<file path="config.mk">
export PLATFORM = asap7
export DESIGN_NAME = shift_add_multiplier
export DESIGN_NICKNAME = d
export VERILOG_FILES = /design/src/rtl/elliptic_curve_structs.sv /design/src/rtl/shift_add_multiplier.sv
export SDC_FILE = /design/constraint.sdc
export NUM_CORES = 1
export LEC_CHECK = 0
export BUFFER_PORTS_ARGS = -buffer_cell BUFx4_ASAP7_75t_R
export CORE_ASPECT_RATIO = 2
export CORE_MARGIN = 1
export CORE_UTILIZATION = 40
export CORNER = TC
export CTS_CLUSTER_DIAMETER = 30
export CTS_CLUSTER_SIZE = 8
export DETAILED_ROUTE_END_ITERATION = 10
export MAX_ROUTING_LAYER = M5
export PLACE_DENSITY = 0.69
export SLEW_MARGIN = 10
export SYNTH_ARGS = -nofsm -noshare
export SYNTH_HDL_FRONTEND = slang
export SYNTH_SLANG_ARGS = --single-unit
</file>
<file path="constraint.sdc">
# times in ps, capacitances in fF
create_clock -name clk -period 1840 [get_ports clk]
set_input_delay 184 -clock clk [delete_from_list [all_inputs] [get_ports clk]]
set_output_delay 184 -clock clk [all_outputs]
set_load 3 [all_outputs]
</file>
<file path="src/rtl/elliptic_curve_structs.sv">
// Shared field-element sizing for the elliptic-curve datapath.
package elliptic_curve_structs;
    localparam int P_WIDTH = 64;
endpackage

</file>
<file path="src/rtl/shift_add_multiplier.sv">
// Radix-2 shift-and-add multiplier producing a full 2*WIDTH-bit product, one adder.
// Build option: SHIFT_ADD_MULTIPLIER_EARLY_TERM_EN ends a run once the multiplier has no set bits left.
//
// state | meaning
// IDLE  | no result yet
// RUN   | iterating, one partial product per clock
// DONE  | result held on ab, done high
module shift_add_multiplier
    import elliptic_curve_structs::*;
#(
    parameter int WIDTH = P_WIDTH
) (
    input  logic                 clk,
    input  logic                 reset,
    input  logic                 start,
    input  logic [WIDTH-1:0]     a,
    input  logic [WIDTH-1:0]     b,
    output logic                 busy,
    output logic                 done,
    output logic [2*WIDTH-1:0]   ab
);
    localparam int CNT_W = $clog2(WIDTH + 1);

    typedef enum logic [1:0] {
        IDLE,
        RUN,
        DONE
    } state_t;

    state_t             state_q, state_d;
    logic [2*WIDTH-1:0] mcand_q, acc_q, ab_q, acc_next;
    logic [WIDTH-1:0]   mplier_q, mplier_shift;
    logic [CNT_W-1:0]   cnt_q;
    logic               busy_q, done_q;
    logic               accept, last_step;

    always_comb begin
        acc_next     = acc_q + (mplier_q[0] ? mcand_q : '0);
        mplier_shift = mplier_q >> 1;
        accept       = start && (state_q != RUN);
        last_step    = (cnt_q == CNT_W'(WIDTH - 1));
`ifdef SHIFT_ADD_MULTIPLIER_EARLY_TERM_EN
        // No remaining multiplier bits means acc_next is already the final product.
        last_step    = last_step || (mplier_shift == '0);
`endif
        state_d = state_q;
        case (state_q)
            IDLE, DONE: if (accept) state_d = RUN;
            RUN:        if (last_step) state_d = DONE;
            default:    state_d = IDLE;
        endcase
    end

    always_ff @(posedge clk or posedge reset) begin
        if (reset) begin
            state_q  <= IDLE;
            mcand_q  <= '0;
            mplier_q <= '0;
            acc_q    <= '0;
            ab_q     <= '0;
            cnt_q    <= '0;
            busy_q   <= 1'b0;
            done_q   <= 1'b0;
        end else begin
            state_q <= state_d;
            if (accept) begin
                mcand_q  <= {{WIDTH{1'b0}}, a};
                mplier_q <= b;
                acc_q    <= '0;
                cnt_q    <= '0;
                done_q   <= 1'b0;
                busy_q   <= 1'b1;
            end else if (state_q == RUN) begin
                acc_q    <= acc_next;
                mcand_q  <= mcand_q << 1;
                mplier_q <= mplier_shift;
                cnt_q    <= cnt_q + CNT_W'(1);
                if (last_step) begin
                    ab_q   <= acc_next;
                    done_q <= 1'b1;
                    busy_q <= 1'b0;
                end
            end
        end
    end

    assign busy = busy_q;
    assign done = done_q;
    assign ab   = ab_q;

endmodule

</file>
---- After elaboration in Yosys (flattened, before gate mapping) ----
Cells that the tools add are included.
W data, S select, Z words.
cells by class
  add/subtract/negate cells ............... 2
  equality and inequality tests ........... 6
  muxes and demuxes ....................... 18
  bitwise logic cells ..................... 1
  reductions and logical operators ........ 8
operators by type and width
  operator               count
  $mux W128              5
  $add A128 B128 Y128    1
  $mux W64               2
  $mux W7                2
  $add A7 B1 Y7 const B  1
  $eq A7 B6 Y1 const B   1
  $mux W1                6
  $mux W2                2
  $ne A2 B2 Y1 const B   2
  $pmux W2 S2            1
  $reduce_and A2 Y1      2
  $reduce_bool A2 Y1     2
  $reduce_and A3 Y1      1
  $eq A2 B1 Y1 const B   1
  $eq A2 B2 Y1 const B   1
  $logic_not A2 Y1       1
  $ne A2 B1 Y1 const B   1
  $reduce_or A2 Y1       1
  $logic_and A1 B1 Y1    1
  $not A1 Y1             1
word-level totals
  register bits after elaboration ......... 459
  input bits .............................. 131
  output and inout bits ................... 130
  word-level logic and storage cells ...... 43

---- Logic depth before layout (Yosys ltp) ----
Gate-level depths: netlist of run 1.
  word-level depth ........................ 4
  depth in mapped cells ................... 26
  gate-level depth less buffers ........... 15

---- Least setup slack after synthesis of run 1 ----
OpenSTA, ideal clock, no wires.
  path type ............................... reg2reg
  start ................................... reg mplier_q[0]
  end ..................................... reg ab_q[90] (netlist: ab[90])
  setup time .............................. 27.7 ps
  data arrival time ....................... 864.3 ps
  required time ........................... 1812.3 ps
  slack ................................... 947.9 ps
  cell stages (with the launch flop) ...... 27
  path buffers ............................ 11
  period minus slack after synthesis ...... 892.1 ps
  path through ............................ DFFASRHQNx1 -> BUFx6f -> BUFx6f -> BUFx3 -> BUFx3 -> BUFx3 -> BUFx2 -> BUFx3 -> BUFx2 -> BUFx2 -> BUFx3 -> BUFx2 -> OR3x1 -> FAx1 -> INVx1 -> OA21x2 -> OR3x1 -> AO33x2 -> AO21x1 -> OA21x2 -> OA21x2 -> OA21x2 -> OR3x1 -> OA211x2 -> XNOR2x2 -> XNOR2x2 -> AOI22x1
on the way
  word-level cells in the longest chain between the ends .. 2
ends and longest elaborated chain
  what                    RTL line                    source
  from (decl)             shift_add_multiplier.sv:32  logic [WIDTH-1:0] mplier_q, mplier_shift;
  from (signal assigned)  shift_add_multiplier.sv:76  mplier_q <= mplier_shift;
  $mux W128               shift_add_multiplier.sv:38  acc_next = acc_q + (mplier_q[0] ? mcand_q : '0);
  $add A128 B128 Y128     shift_add_multiplier.sv:38
  to (signal assigned)    shift_add_multiplier.sv:79  ab_q <= acc_next;
  to (decl)               shift_add_multiplier.sv:31  logic [2*WIDTH-1:0] mcand_q, acc_q, ab_q, acc_next;
No other way between the ends.
A chain may end at the register's enable or synchronous reset.

---- Worst setup path after layout of run 1 ----
  start ................................... reg mplier_q[0]
  end ..................................... reg ab_q[95] (netlist: ab[95])
The elaborated chain is that of the path after synthesis.

==> results of run 1 <==
layout by cell type, fill, tap and decap left out, types with 173 or more instances in the layout:
| master | Yosys | routed |
|---|---|---|
| OA21x2 | 493 | 493 |
| OR2x2 | 201 | 201 |
| AOI21x1 | 241 | 241 |
| INVx1 | 419 | 416 |
| OR3x1 | 274 | 274 |
| OA211x2 | 173 | 173 |
| XNOR2x2 | 319 | 319 |
| BUFx4 | 0 | 259 |
| NAND2x1 | 245 | 245 |
| DFFASRHQNx1 | 459 | 459 |
| AO21x1 | 292 | 291 |
| TIEHIx1 | 1 | 459 |
report_power, final:
group          switching [W]  leakage, nW  total (W)  internal [W]
Sequential          0.000269         76.1   0.000738      0.000469
Clock               0.000157         51.4   0.000527      0.000369
Combinational        0.00103          411    0.00213       0.00110
final timing paths:
kind / endpoint / startpoint / slack [ps]
setup reg to reg: ab[95]$_DFFE_PP0P_ / mplier_q[0]$_DFFE_PP0P_ / 988
setup / recovery: ab[95]$_DFFE_PP0P_ / mplier_q[0]$_DFFE_PP0P_ / 988
min in group asynchronous: mplier_q[29]$_DFFE_PP0P_ / reset / 106
hold / removal: mplier_q[11]$_DFFE_PP0P_ / mplier_q[12]$_DFFE_PP0P_ / 50
hold reg to reg: mplier_q[11]$_DFFE_PP0P_ / mplier_q[12]$_DFFE_PP0P_ / 50
max in group asynchronous: acc_q[105]$_DFFE_PP0P_ / reset / 1323
flip-flops by register name (all words and copies together) (netlist names):
signal and flops:
busy 1, done 1, mcand_q 128, acc_q 128, state_q 2, ab 128
mplier_q 64, cnt_q 7
kinds of logic (layout without fill, tap and decap cells):
logic type | after synthesis | in the layout | share of synthesized area, %
AND/OR/NAND/NOR | 1407 | 1407 | 21.9
flip-flops | 459 | 459 | 29.8
AO/OA/AOI/OAI | 1512 | 1512 | 28.4
buffers and inverters | 849 | 794 | 8.58
XOR/XNOR | 370 | 370 | 10.2
other | 1 | 459 | 0.00748
adder cells (fa/ha/maj) | 51 | 51 | 1.16
routing by layer:
layer	vias to the layer above	track usage, %	wire length [µm]
M5	0	6.06	1330
M3	2341	30.7	10100
M4	499	1.34	923
M2	26104	20.6	4720
M6	0	-	0
M1	16437	-	-
M7	-	-	0
worst register-to-register path, delay by kind of cell, from the launching register on:
family / cells / stage delay, ps
AND/OR/NAND/NOR: 3 / 130
XOR/XNOR: 2 / 77
buffers and inverters: 3 / 265
flip-flops: 1 / 95
AO/OA/AOI/OAI: 8 / 252
final cells by class:
class / count / area share (%)
Clock buffer: 67 / 4.48
Clock inverter: 8 / 0.591
Multi-Input combinational cell: 3340 / 55.3
Inverter: 419 / 2.82
Tap cell: 498 / 2.23
Tie cell: 459 / 3.08
Timing Repair Buffer: 300 / 4.82
Sequential cell: 459 / 26.7
through the flow:
stage / worst slack (ps) / util [%] / cells / hold WS (ps)
after detailed placement: 1043 / 42.6 / 5473 / 56.8
final: 988 / 44.9 / 5550 / 50.2
after CTS: 1027 / 44.9 / 5548 / 44.0
after global routing: 985 / 44.9 / 5550 / 51.2
after global placement: 1050 / 42.6 / 5473 / 55.9
after floorplan: 376 / - / 5107 / 55.1
==> impl_metrics.env, run 1 <==
export IMPL_cts_post_setup_buffers_inserted=0
export IMPL_cts_sinks=459
export IMPL_synth_area_per_cell_um2=0.126
export IMPL_cp_max_fo=78
export IMPL_maxCapViolations=0
export IMPL_p_total_w=0.00339
export IMPL_portBuffers=260
export IMPL_critPathCaptureType="flop"
export IMPL_htree_levels=3
export IMPL_worstMarginPinSlew_ps=285
export IMPL_synth_most_common_cell="OA21x2"
export IMPL_detail_route_vias_per_cell=8.18
export IMPL_fillers=7552
export IMPL_cts_resized=0
export IMPL_ctsLongestPathBuffers=3
export IMPL_dieWidth_um=29.0
export IMPL_ant_nets=0
export IMPL_postSynthCellCount=4649
export IMPL_leakagePower_nw=538
export IMPL_clk_latency_ps=102
export IMPL_synthFlopType="DFFASRHQNx1"
export IMPL_drtPass1Iterations=4
export IMPL_cp_slowest_cell="BUFx3"
export IMPL_start_util_pct=40.3
export IMPL_crit_top_cell="OA21x2"
export IMPL_yosysUniqueCellTypes=44
export IMPL_outcome="finished clean"
export IMPL_rsz0062_at_grt="false"
export IMPL_multiInputGateArea_um2=360
export IMPL_vias=45381
export IMPL_cts_tree="built"
export IMPL_drt_initial_drc_count=1027
export IMPL_grt_pass1_wl_um=24700
export IMPL_clock_fmax_ghz=1.17
export IMPL_fin_crit_sh_pct=46.3
export IMPL_finalHoldViolations=0
export IMPL_seqCellArea_um2=174
export IMPL_gp_congestion=0.776
export IMPL_path_delay_family="compound AO/OA/AOI/OAI gates"
export IMPL_core_area_um2=1450
export IMPL_synth_async_reset_ratio_pct=100
export IMPL_ir_drop_mv=1.82
export IMPL_required_ps=1906
export IMPL_path_class="reg2reg"
export IMPL_dieArea_um2=1630
export IMPL_period_minus_slack_ps=852
export IMPL_cp_arrival_ps=919
export IMPL_synth_common_cells="493 x OA21x2, 459 x DFFASRHQNx1, 419 x INVx1"
export IMPL_place_area_um2=618
export IMPL_dp_hpwl_um=13200
export IMPL_syn_cell_area_um2=584
export IMPL_fin_skew_ps=13.6
export IMPL_netlist_area_leader_share_pct=29.8
export IMPL_drc=0
export IMPL_nets=5178
export IMPL_area_delta_synth_final_pct=11.5
export IMPL_slew_headroom_pct=11.0
export IMPL_postLayoutCellArea_um2=652
export IMPL_root_buffer="BUFx16f"
export IMPL_wl_um=17100
export IMPL_rr_worst_depth=16
export IMPL_die_height_um=56.1
export IMPL_wire_per_inst_um=3.08
export IMPL_fp_row_count=199
export IMPL_hp_class="reg2reg"
export IMPL_drive_gt1_share_pct=37.0
export IMPL_cts_clk_slew_worst_paths_ps=11
export IMPL_cts_buffers=67
export IMPL_synth_area_top_cells="DFFASRHQNx1 30%, XNOR2x2 8.8%, OA21x2 8.6%, BUFx2 5.1%, AOI21x1 4.8%"
export IMPL_maxSlewViolCount=0
export IMPL_grt_pass1_vias=40662
export IMPL_hold_buffers=0
export IMPL_slowest_delay_ps=103
export IMPL_cp_num_buf_inv=3
export IMPL_antenna_cells=0
export IMPL_critical_path_startpoint_type="flop"
export IMPL_hold_depth=1
export IMPL_path_cells="BUFx6f -> BUFx24 -> BUFx3 -> OR2x2 -> OA33x2 -> AND2x2 -> OA211x2 -> AO221x1 -> OA21x2 -> OA21x2 -> OA21x2 -> OR3x1 -> OA211x2 -> XOR2x2 -> XNOR2x2 -> AOI22x1"
export IMPL_overflow=0
export IMPL_crit_cells=16
export IMPL_pin_count=261
export IMPL_grt_total_usage_pct=16.0
export IMPL_ys_seq_elements=459
export IMPL_power_density_nw_per_um2=5210
export IMPL_grt_max_degree=123
export IMPL_setup_viol=0
export IMPL_yosysSeqAreaShare_pct=29.8
export IMPL_ys_warnings_count=1
export IMPL_fin_setup_tns_ps=0
export IMPL_yosys_area_top_type="DFFASRHQNx1"
No activity file was read; power rests on OpenSTA's default activity.
==> run 2, diff against run 1 <==
--- a/config.mk
+++ b/config.mk
@@ -5,6 +5,7 @@
 export SDC_FILE = /design/constraint.sdc
 export NUM_CORES = 1
 export LEC_CHECK = 0
+export ABC_AREA = 1
 export BUFFER_PORTS_ARGS = -buffer_cell BUFx4_ASAP7_75t_R
 export CORE_ASPECT_RATIO = 2
 export CORE_MARGIN = 1
@@ -14,7 +15,7 @@
 export CTS_CLUSTER_SIZE = 8
 export DETAILED_ROUTE_END_ITERATION = 10
 export MAX_ROUTING_LAYER = M5
-export PLACE_DENSITY = 0.69
+export PLACE_DENSITY = 0.71
 export SLEW_MARGIN = 10
 export SYNTH_ARGS = -nofsm -noshare
 export SYNTH_HDL_FRONTEND = slang
==> constraint.sdc (replaced) <==
# times in ps, capacitances in fF
create_clock -name clk -period 770 [get_ports clk]
set_input_delay 77 -clock clk [delete_from_list [all_inputs] [get_ports clk]]
set_output_delay 77 -clock clk [all_outputs]
set_load 3 [all_outputs]
==> impl_metrics.env, run 2 <==
export IMPL_outcome="finished clean"
export IMPL_fin_crit_sh_pct=79.7
export IMPL_vias=47770
export IMPL_synth_most_common_cell="INVx1"
export IMPL_fin_skew_ps=13.6
export IMPL_postSynthCellCount=5108
export IMPL_fin_util_pct=46.2
export IMPL_whs_ps=7.91
export IMPL_wire_per_inst_um=3.07
export IMPL_wl_um=19600
export IMPL_rsz0062_at_grt="false"
export IMPL_cts_sinks=459
export IMPL_ir_drop_mv=3.38
export IMPL_power_frac_comb_pct=48.4
export IMPL_ctsLongestPathBuffers=3
export IMPL_dp_hpwl_um=16600
export IMPL_timing_final_ws_setup_ps=156
export IMPL_fp_row_count=205
export IMPL_die_height_um=57.7
export IMPL_drc=0
export IMPL_grt_util_m4_pct=2.40
export IMPL_grt_max_degree=140
export IMPL_gp_congestion=0.917
export IMPL_ys_seq_elements=459
export IMPL_synthFlopType="DFFASRHQNx1"
export IMPL_maxSlewViolCount=0
export IMPL_cp_slowest_cell="DFFASRHQNx1"
export IMPL_worstMarginPinSlew_ps=315
export IMPL_crit_top_cell="NAND2x1"
export IMPL_syn_cell_area_um2=620
export IMPL_cts_buffers=67
export IMPL_required_ps=835
export IMPL_yosys_area_top_type="DFFASRHQNx1"
export IMPL_yosysSeqAreaShare_pct=28.1
export IMPL_area_delta_synth_final_pct=14.5
export IMPL_cts_clk_slew_worst_paths_ps=11
export IMPL_overflow=0
export IMPL_seqPwrFrac_pct=23.2
export IMPL_cp_num_buf_inv=5
export IMPL_netlist_area_leader_share_pct=28.1
export IMPL_grt_total_usage_pct=17.7
export IMPL_path_class="reg2reg"
export IMPL_grt_busiest_layer="M3"
export IMPL_switching_share_pct=42.0
export IMPL_setup_viol=0
export IMPL_mostFrequentLayoutCells="1,010 x INVx1, 619 x AOI21x1, 590 x OAI21x1"
export IMPL_period_minus_slack_ps=614
export IMPL_slowest_delay_ps=76
export IMPL_cts_tree="built"
export IMPL_synth_async_reset_ratio_pct=100
export IMPL_cp_arrival_ps=679
export IMPL_critPathCaptureType="flop"
export IMPL_final_cell_count_no_fill=6383
export IMPL_dieArea_um2=1720
export IMPL_path_delay_family="simple AND/OR/NAND/NOR gates"
export IMPL_synth_area_top_cells="DFFASRHQNx1 28%, AOI21x1 12%, OAI21x1 11%, NOR2x1 7.6%, NAND2x1 7.4%"
export IMPL_pin_count=261
export IMPL_place_inst=6242
export IMPL_maxCapViolations=0
export IMPL_leakagePower_nw=569
export IMPL_root_buffer="BUFx16f"
export IMPL_use_m2_pct=22.2
export IMPL_switching_power_w=0.00183
export IMPL_nets=5996
export IMPL_dieWidth_um=29.8
export IMPL_cts_resized=0
export IMPL_grt_pass1_vias=44292
export IMPL_drt_initial_drc_count=670
export IMPL_drtPass1Iterations=4
export IMPL_pre_cts_ws_ps=177
export IMPL_yosysUniqueCellTypes=39
export IMPL_htree_levels=3
export IMPL_finalHoldViolations=0
export IMPL_drive_gt1_share_pct=19.1
export IMPL_detail_route_vias_per_cell=7.48
export IMPL_synth_common_cells="1,013 x INVx1, 619 x AOI21x1, 590 x OAI21x1"
export IMPL_slew_headroom_pct=1.66
export IMPL_synth_area_per_cell_um2=0.121
export IMPL_cp_max_fo=22
export IMPL_core_area_um2=1540
export IMPL_power_density_nw_per_um2=6140
export IMPL_start_util_pct=40.3
export IMPL_portBuffers=260
export IMPL_ys_warnings_count=1
export IMPL_use_m3_pct=32.9
export IMPL_hp_class="in2async"
export IMPL_fin_setup_tns_ps=0
export IMPL_critical_path_startpoint_type="flop"
export IMPL_clock_fmax_ghz=1.63
export IMPL_path_cells="BUFx6f -> BUFx3 -> NOR2x2 -> NOR2x2 -> INVx1 -> NAND2x1 -> NOR2x1 -> NAND2x2 -> NOR2x1 -> NAND2x1 -> NOR2x1 -> NAND2x1 -> INVx1 -> OAI21x1 -> INVx2 -> OAI21x1 -> NAND2x1 -> OAI21x1"
export IMPL_final_common_cell="INVx1"
export IMPL_clockPowerShare_pct=28.4
export IMPL_ant_nets=0
export IMPL_antenna_cells=0
export IMPL_grt_pass1_wl_um=28000
export IMPL_internal_power_w=0.00253
export IMPL_clk_latency_ps=103
## run 2: changes by cell type in the layout (fill, tap and decap cells not counted), moves of 201 or more
| cell | delta |
|---|---|
| INVx1 | +594 |
| XNOR2x2 | -313 |
| NOR2x1 | +372 |
| OA21x2 | -477 |
| OAI21x1 | +450 |
| NAND2x1 | +280 |
| AOI21x1 | +378 |
| OR2x2 | -201 |
| OR3x1 | -267 |
## run 2: logic make-up after synthesis
logic type               synth area share, %
AND/OR/NAND/NOR                         24.4
flip-flops                              28.1
AO/OA/AOI/OAI                           31.2
buffers and inverters                   10.1
XOR/XNOR                                6.21
other                                0.00706
adder cells (fa/ha/maj)               0.0329
## run 2: power groups by stage
stage	Clock (W)	Sequential [W]	Combinational, W
CTS	0.00125	0.00101	0.00210
global placement	0	0.00102	0.00207
floorplan	0	0.000997	0.00177
detailed placement	0	0.00102	0.00208
finish	0.00124	0.00101	0.00211
global route	0.00127	0.00102	0.00218
## run 2: final cells by class
type,count,area [µm²]
Clock inverter,7,2.42
Sequential cell,459,174
Tap cell,513,15.0
Inverter,1074,48.2
Multi-Input combinational cell,3429,383
Timing Repair Buffer,374,37.3
Fill cell,7837,826
Tie cell,459,20.1
Clock buffer,68,29.6
## run 2: path summary, 6_finish.rpt
kind | from | to | slack (ps) | cells past startpoint
setup / recovery | mplier_q[0]$_DFFE_PP0P_ | acc_q[101]$_DFFE_PP0P_ | 156 | 18
hold / removal | reset | mplier_q[21]$_DFFE_PP0P_ | 8 | 3
setup reg to reg | mplier_q[0]$_DFFE_PP0P_ | acc_q[101]$_DFFE_PP0P_ | 156 | 18
hold reg to reg | acc_q[60]$_DFFE_PP0P_ | acc_q[60]$_DFFE_PP0P_ | 57 | 1
max in group asynchronous | reset | acc_q[40]$_DFFE_PP0P_ | 541 | 5
min in group clk | b[15] | mplier_q[15]$_DFFE_PP0P_ | 21 | 3
## run 2: metal layers
layer | vias up | wire length [µm]
M1 | 17343 | -
M2 | 27084 | 5290
M3 | 2705 | 11300
M4 | 638 | 1260
M5 | 0 | 1820
M6 | 0 | 0
M7 | - | 0
## run 2: what timing repair did
| item | 4_1_cts | 5_1_grt |
|---|---|---|
| hold buffers | 64 | 0 |
| hold endpoints to repair | 84 | 0 |
| setup buffers | 0 | 0 |
## run 2: worst reg2reg max path, delay by kind of cell, from the launching register on
family                 cells  stage delay [ps]
and+or+nand+nor           10              325
buffers and inverters      5              132
DFF                        1               76
AOI/OAI and AO/OA          3               52
## run 2: per-stage QoR
step	total power, W	instance area [µm²]
after floorplan	0.00277	640
final	0.00436	710
after detailed placement	0.00310	672
after global placement	0.00309	672
after CTS	0.00435	709
after global routing	0.00448	710
==> run 3, diff against run 2 <==
--- a/config.mk
+++ b/config.mk
@@ -5,7 +5,7 @@
 export SDC_FILE = /design/constraint.sdc
 export NUM_CORES = 1
 export LEC_CHECK = 0
-export ABC_AREA = 1
+export ABC_AREA = 0
 export BUFFER_PORTS_ARGS = -buffer_cell BUFx4_ASAP7_75t_R
 export CORE_ASPECT_RATIO = 2
 export CORE_MARGIN = 1
@@ -15,7 +15,7 @@
 export CTS_CLUSTER_SIZE = 8
 export DETAILED_ROUTE_END_ITERATION = 10
 export MAX_ROUTING_LAYER = M5
-export PLACE_DENSITY = 0.71
+export PLACE_DENSITY = 0.69
 export SLEW_MARGIN = 10
 export SYNTH_ARGS = -nofsm -noshare
 export SYNTH_HDL_FRONTEND = slang
==> constraint.sdc (replaced) <==
# times in ps, capacitances in fF
create_clock -name clk -period 569 [get_ports clk]
set_input_delay 56.9 -clock clk [delete_from_list [all_inputs] [get_ports clk]]
set_output_delay 56.9 -clock clk [all_outputs]
set_load 3 [all_outputs]
==> impl_metrics.env, run 3 (synthesis gave the netlist of run 1 again) <==
export IMPL_fin_crit_sh_pct=106
export IMPL_wire_per_inst_um=2.88
export IMPL_path_class="reg2reg"
export IMPL_drive_gt1_share_pct=45.5
export IMPL_final_common_cell="BUFx3"
export IMPL_maxCapViolations=0
export IMPL_core_area_um2=1450
export IMPL_dieWidth_um=29.0
export IMPL_portBuffers=260
export IMPL_htree_levels=3
export IMPL_ctsLongestPathBuffers=3
export IMPL_cts_sinks=459
export IMPL_cp_arrival_ps=669
export IMPL_use_m2_pct=21.1
export IMPL_fin_setup_tns_ps=-1520
export IMPL_cp_slowest_cell="DFFASRHQNx1"
export IMPL_maxSlewViolCount=0
export IMPL_drc=0
export IMPL_detail_route_vias_per_cell=7.74
export IMPL_grt_pass1_vias=44402
export IMPL_required_ps=636
export IMPL_place_inst=6016
export IMPL_hp_class="in2reg"
export IMPL_pin_count=261
export IMPL_cts_buffers=67
export IMPL_grt_busiest_layer="M3"
export IMPL_overflow=0
export IMPL_timing_final_ws_setup_ps=-32.8
export IMPL_critPathCaptureType="flop"
export IMPL_antenna_cells=0
export IMPL_cts_tree="built"
export IMPL_cts_clk_slew_worst_paths_ps=11
export IMPL_root_buffer="BUFx16f"
export IMPL_critical_path_startpoint_type="flop"
export IMPL_violations="negative setup slack"
export IMPL_cp_max_fo=5
export IMPL_ant_nets=0
export IMPL_path_cells="BUFx6f -> OR3x1 -> FAx1 -> INVx1 -> AO21x1 -> AO221x1 -> AO33x2 -> BUFx3 -> AO211x2 -> OA21x2 -> OA31x2 -> OA21x2 -> OR2x2 -> OA21x2 -> XNOR2x2 -> XNOR2x2 -> AOI22x1"
export IMPL_gp_congestion=0.767
export IMPL_worstMarginPinSlew_ps=296
export IMPL_mostFrequentLayoutCells="541 x BUFx3, 493 x OA21x2, 459 x DFFASRHQNx1, 459 x TIEHIx1, 416 x INVx1"
export IMPL_start_util_pct=40.3
export IMPL_dieArea_um2=1630
export IMPL_slew_headroom_pct=7.60
export IMPL_fp_row_count=199
export IMPL_slowest_delay_ps=62
export IMPL_die_height_um=56.1
export IMPL_area_delta_synth_final_pct=23.3
export IMPL_period_minus_slack_ps=602
export IMPL_clock_fmax_ghz=1.66
export IMPL_use_m3_pct=33.6
export IMPL_clk_latency_ps=103
export IMPL_wl_um=18100
export IMPL_fin_skew_ps=15.2
export IMPL_crit_top_cell="OA21x2"
export IMPL_dp_hpwl_um=14300
export IMPL_finalHoldViolations=0
export IMPL_vias=48707
export IMPL_leakagePower_nw=644
export IMPL_pre_cts_ws_ps=-21.0
export IMPL_grt_total_usage_pct=16.9
export IMPL_power_density_nw_per_um2=16700
export IMPL_final_cell_count_no_fill=6290
export IMPL_grt_pass1_wl_um=26100
export IMPL_fillers=7510
export IMPL_rsz0062_at_grt="true"
export IMPL_drtPass1Iterations=6
export IMPL_drt_initial_drc_count=989
export IMPL_nets=5918
export IMPL_ir_drop_mv=5.35
export IMPL_outcome="finished, violations left"
export IMPL_grt_max_degree=120
export IMPL_fin_util_pct=49.7
export IMPL_setup_viol=105
export IMPL_grt_util_m4_pct=1.46
## run 3: cell types whose count changed in the layout (fill, tap and decap cells not counted), moves of 184 or more
| cell | before | now |
|---|---|---|
| INVx1 | 1010 | 416 |
| OA21x2 | 16 | 493 |
| OAI21x1 | 590 | 140 |
| NOR2x1 | 541 | 166 |
| NAND2x1 | 525 | 244 |
| OR2x2 | 0 | 201 |
| XNOR2x2 | 6 | 319 |
| AOI21x1 | 619 | 241 |
| XOR2x2 | 233 | 49 |
| OR3x1 | 7 | 273 |
| BUFx3 | 31 | 541 |
## run 3: metal layers
layer / routed length [µm] / part of all wire [%] / up-vias
M1: - / - / 17917
M2: 4900 / 27 / 27709
M3: 11000 / 61 / 2562
M4: 938 / 5.2 / 519
M5: 1280 / 7.0 / 0
M6: 0 / 0 / 0
M7: 0 / 0 / -
## run 3: worst paths after layout
kind | startpoint | end | slack [ps] | depth (start not counted)
worst max register to register | mplier_q[0]$_DFFE_PP0P_ | ab[110]$_DFFE_PP0P_ | -33 | 17
worst min register to register | mplier_q[13]$_DFFE_PP0P_ | mplier_q[12]$_DFFE_PP0P_ | 53 | 1
min in group asynchronous | reset | mcand_q[105]$_DFFE_PP0P_ | 19 | 4
max in group asynchronous | reset | acc_q[25]$_DFFE_PP0P_ | 338 | 6
worst max-delay path | mplier_q[0]$_DFFE_PP0P_ | ab[110]$_DFFE_PP0P_ | -33 | 17
worst min-delay path | a[56] | mcand_q[56]$_DFFE_PP0P_ | 17 | 4
## run 3: stage by stage
stage               hold slack, ps  area, µm²  total power, W
finish                        17.0        720          0.0120
CTS                         0.0726        713          0.0118
floorplan                     55.1        606         0.00822
detailed placement            56.6        668          0.0101
global route                  11.4        720          0.0124
global placement              55.8        668          0.0100
## run 3: layout make-up
class                      instances  area (µm²)  share of cell area, %
clock buffer                      67        29.2                   4.05
clock inverter                     8        3.85                  0.534
inverter                         419        18.5                   2.57
multi-input combinational       3340         361                   50.1
sequential                       459         174                   24.2
tap                              498        14.5                   2.02
tie                              459        20.1                   2.79
timing repair buffer            1040        99.1                   13.8
## run 3: worst max-delay path, delay by kind of cell, from the launching register on
family | cells | cell delay [ps]
AOI/OAI and AO/OA | 9 | 267
xor gates and xnor gates | 2 | 72
adders and majority gates | 1 | 29
buffers and inverters | 3 | 76
DFF | 1 | 62
and+or+nand+nor | 2 | 62
## run 3: repair_timing
| action | CTS | global route |
|---|---|---|
| resized for setup | 15 | 67 |
| hold endpoints to repair | 231 | 0 |
| endpoints found under the setup margin | 105 | 117 |
| cloned | 0 | 5 |
| hold buffers | 160 | 0 |
| pin swaps | 0 | 31 |
| setup buffers | 0 | 31 |
## run 3: power by group
group	internal [W]	switching [W]
Sequential	0.00152	0.000635
Clock	0.00119	0.000506
Combinational	0.00439	0.00380
Total	0.00710	0.00495
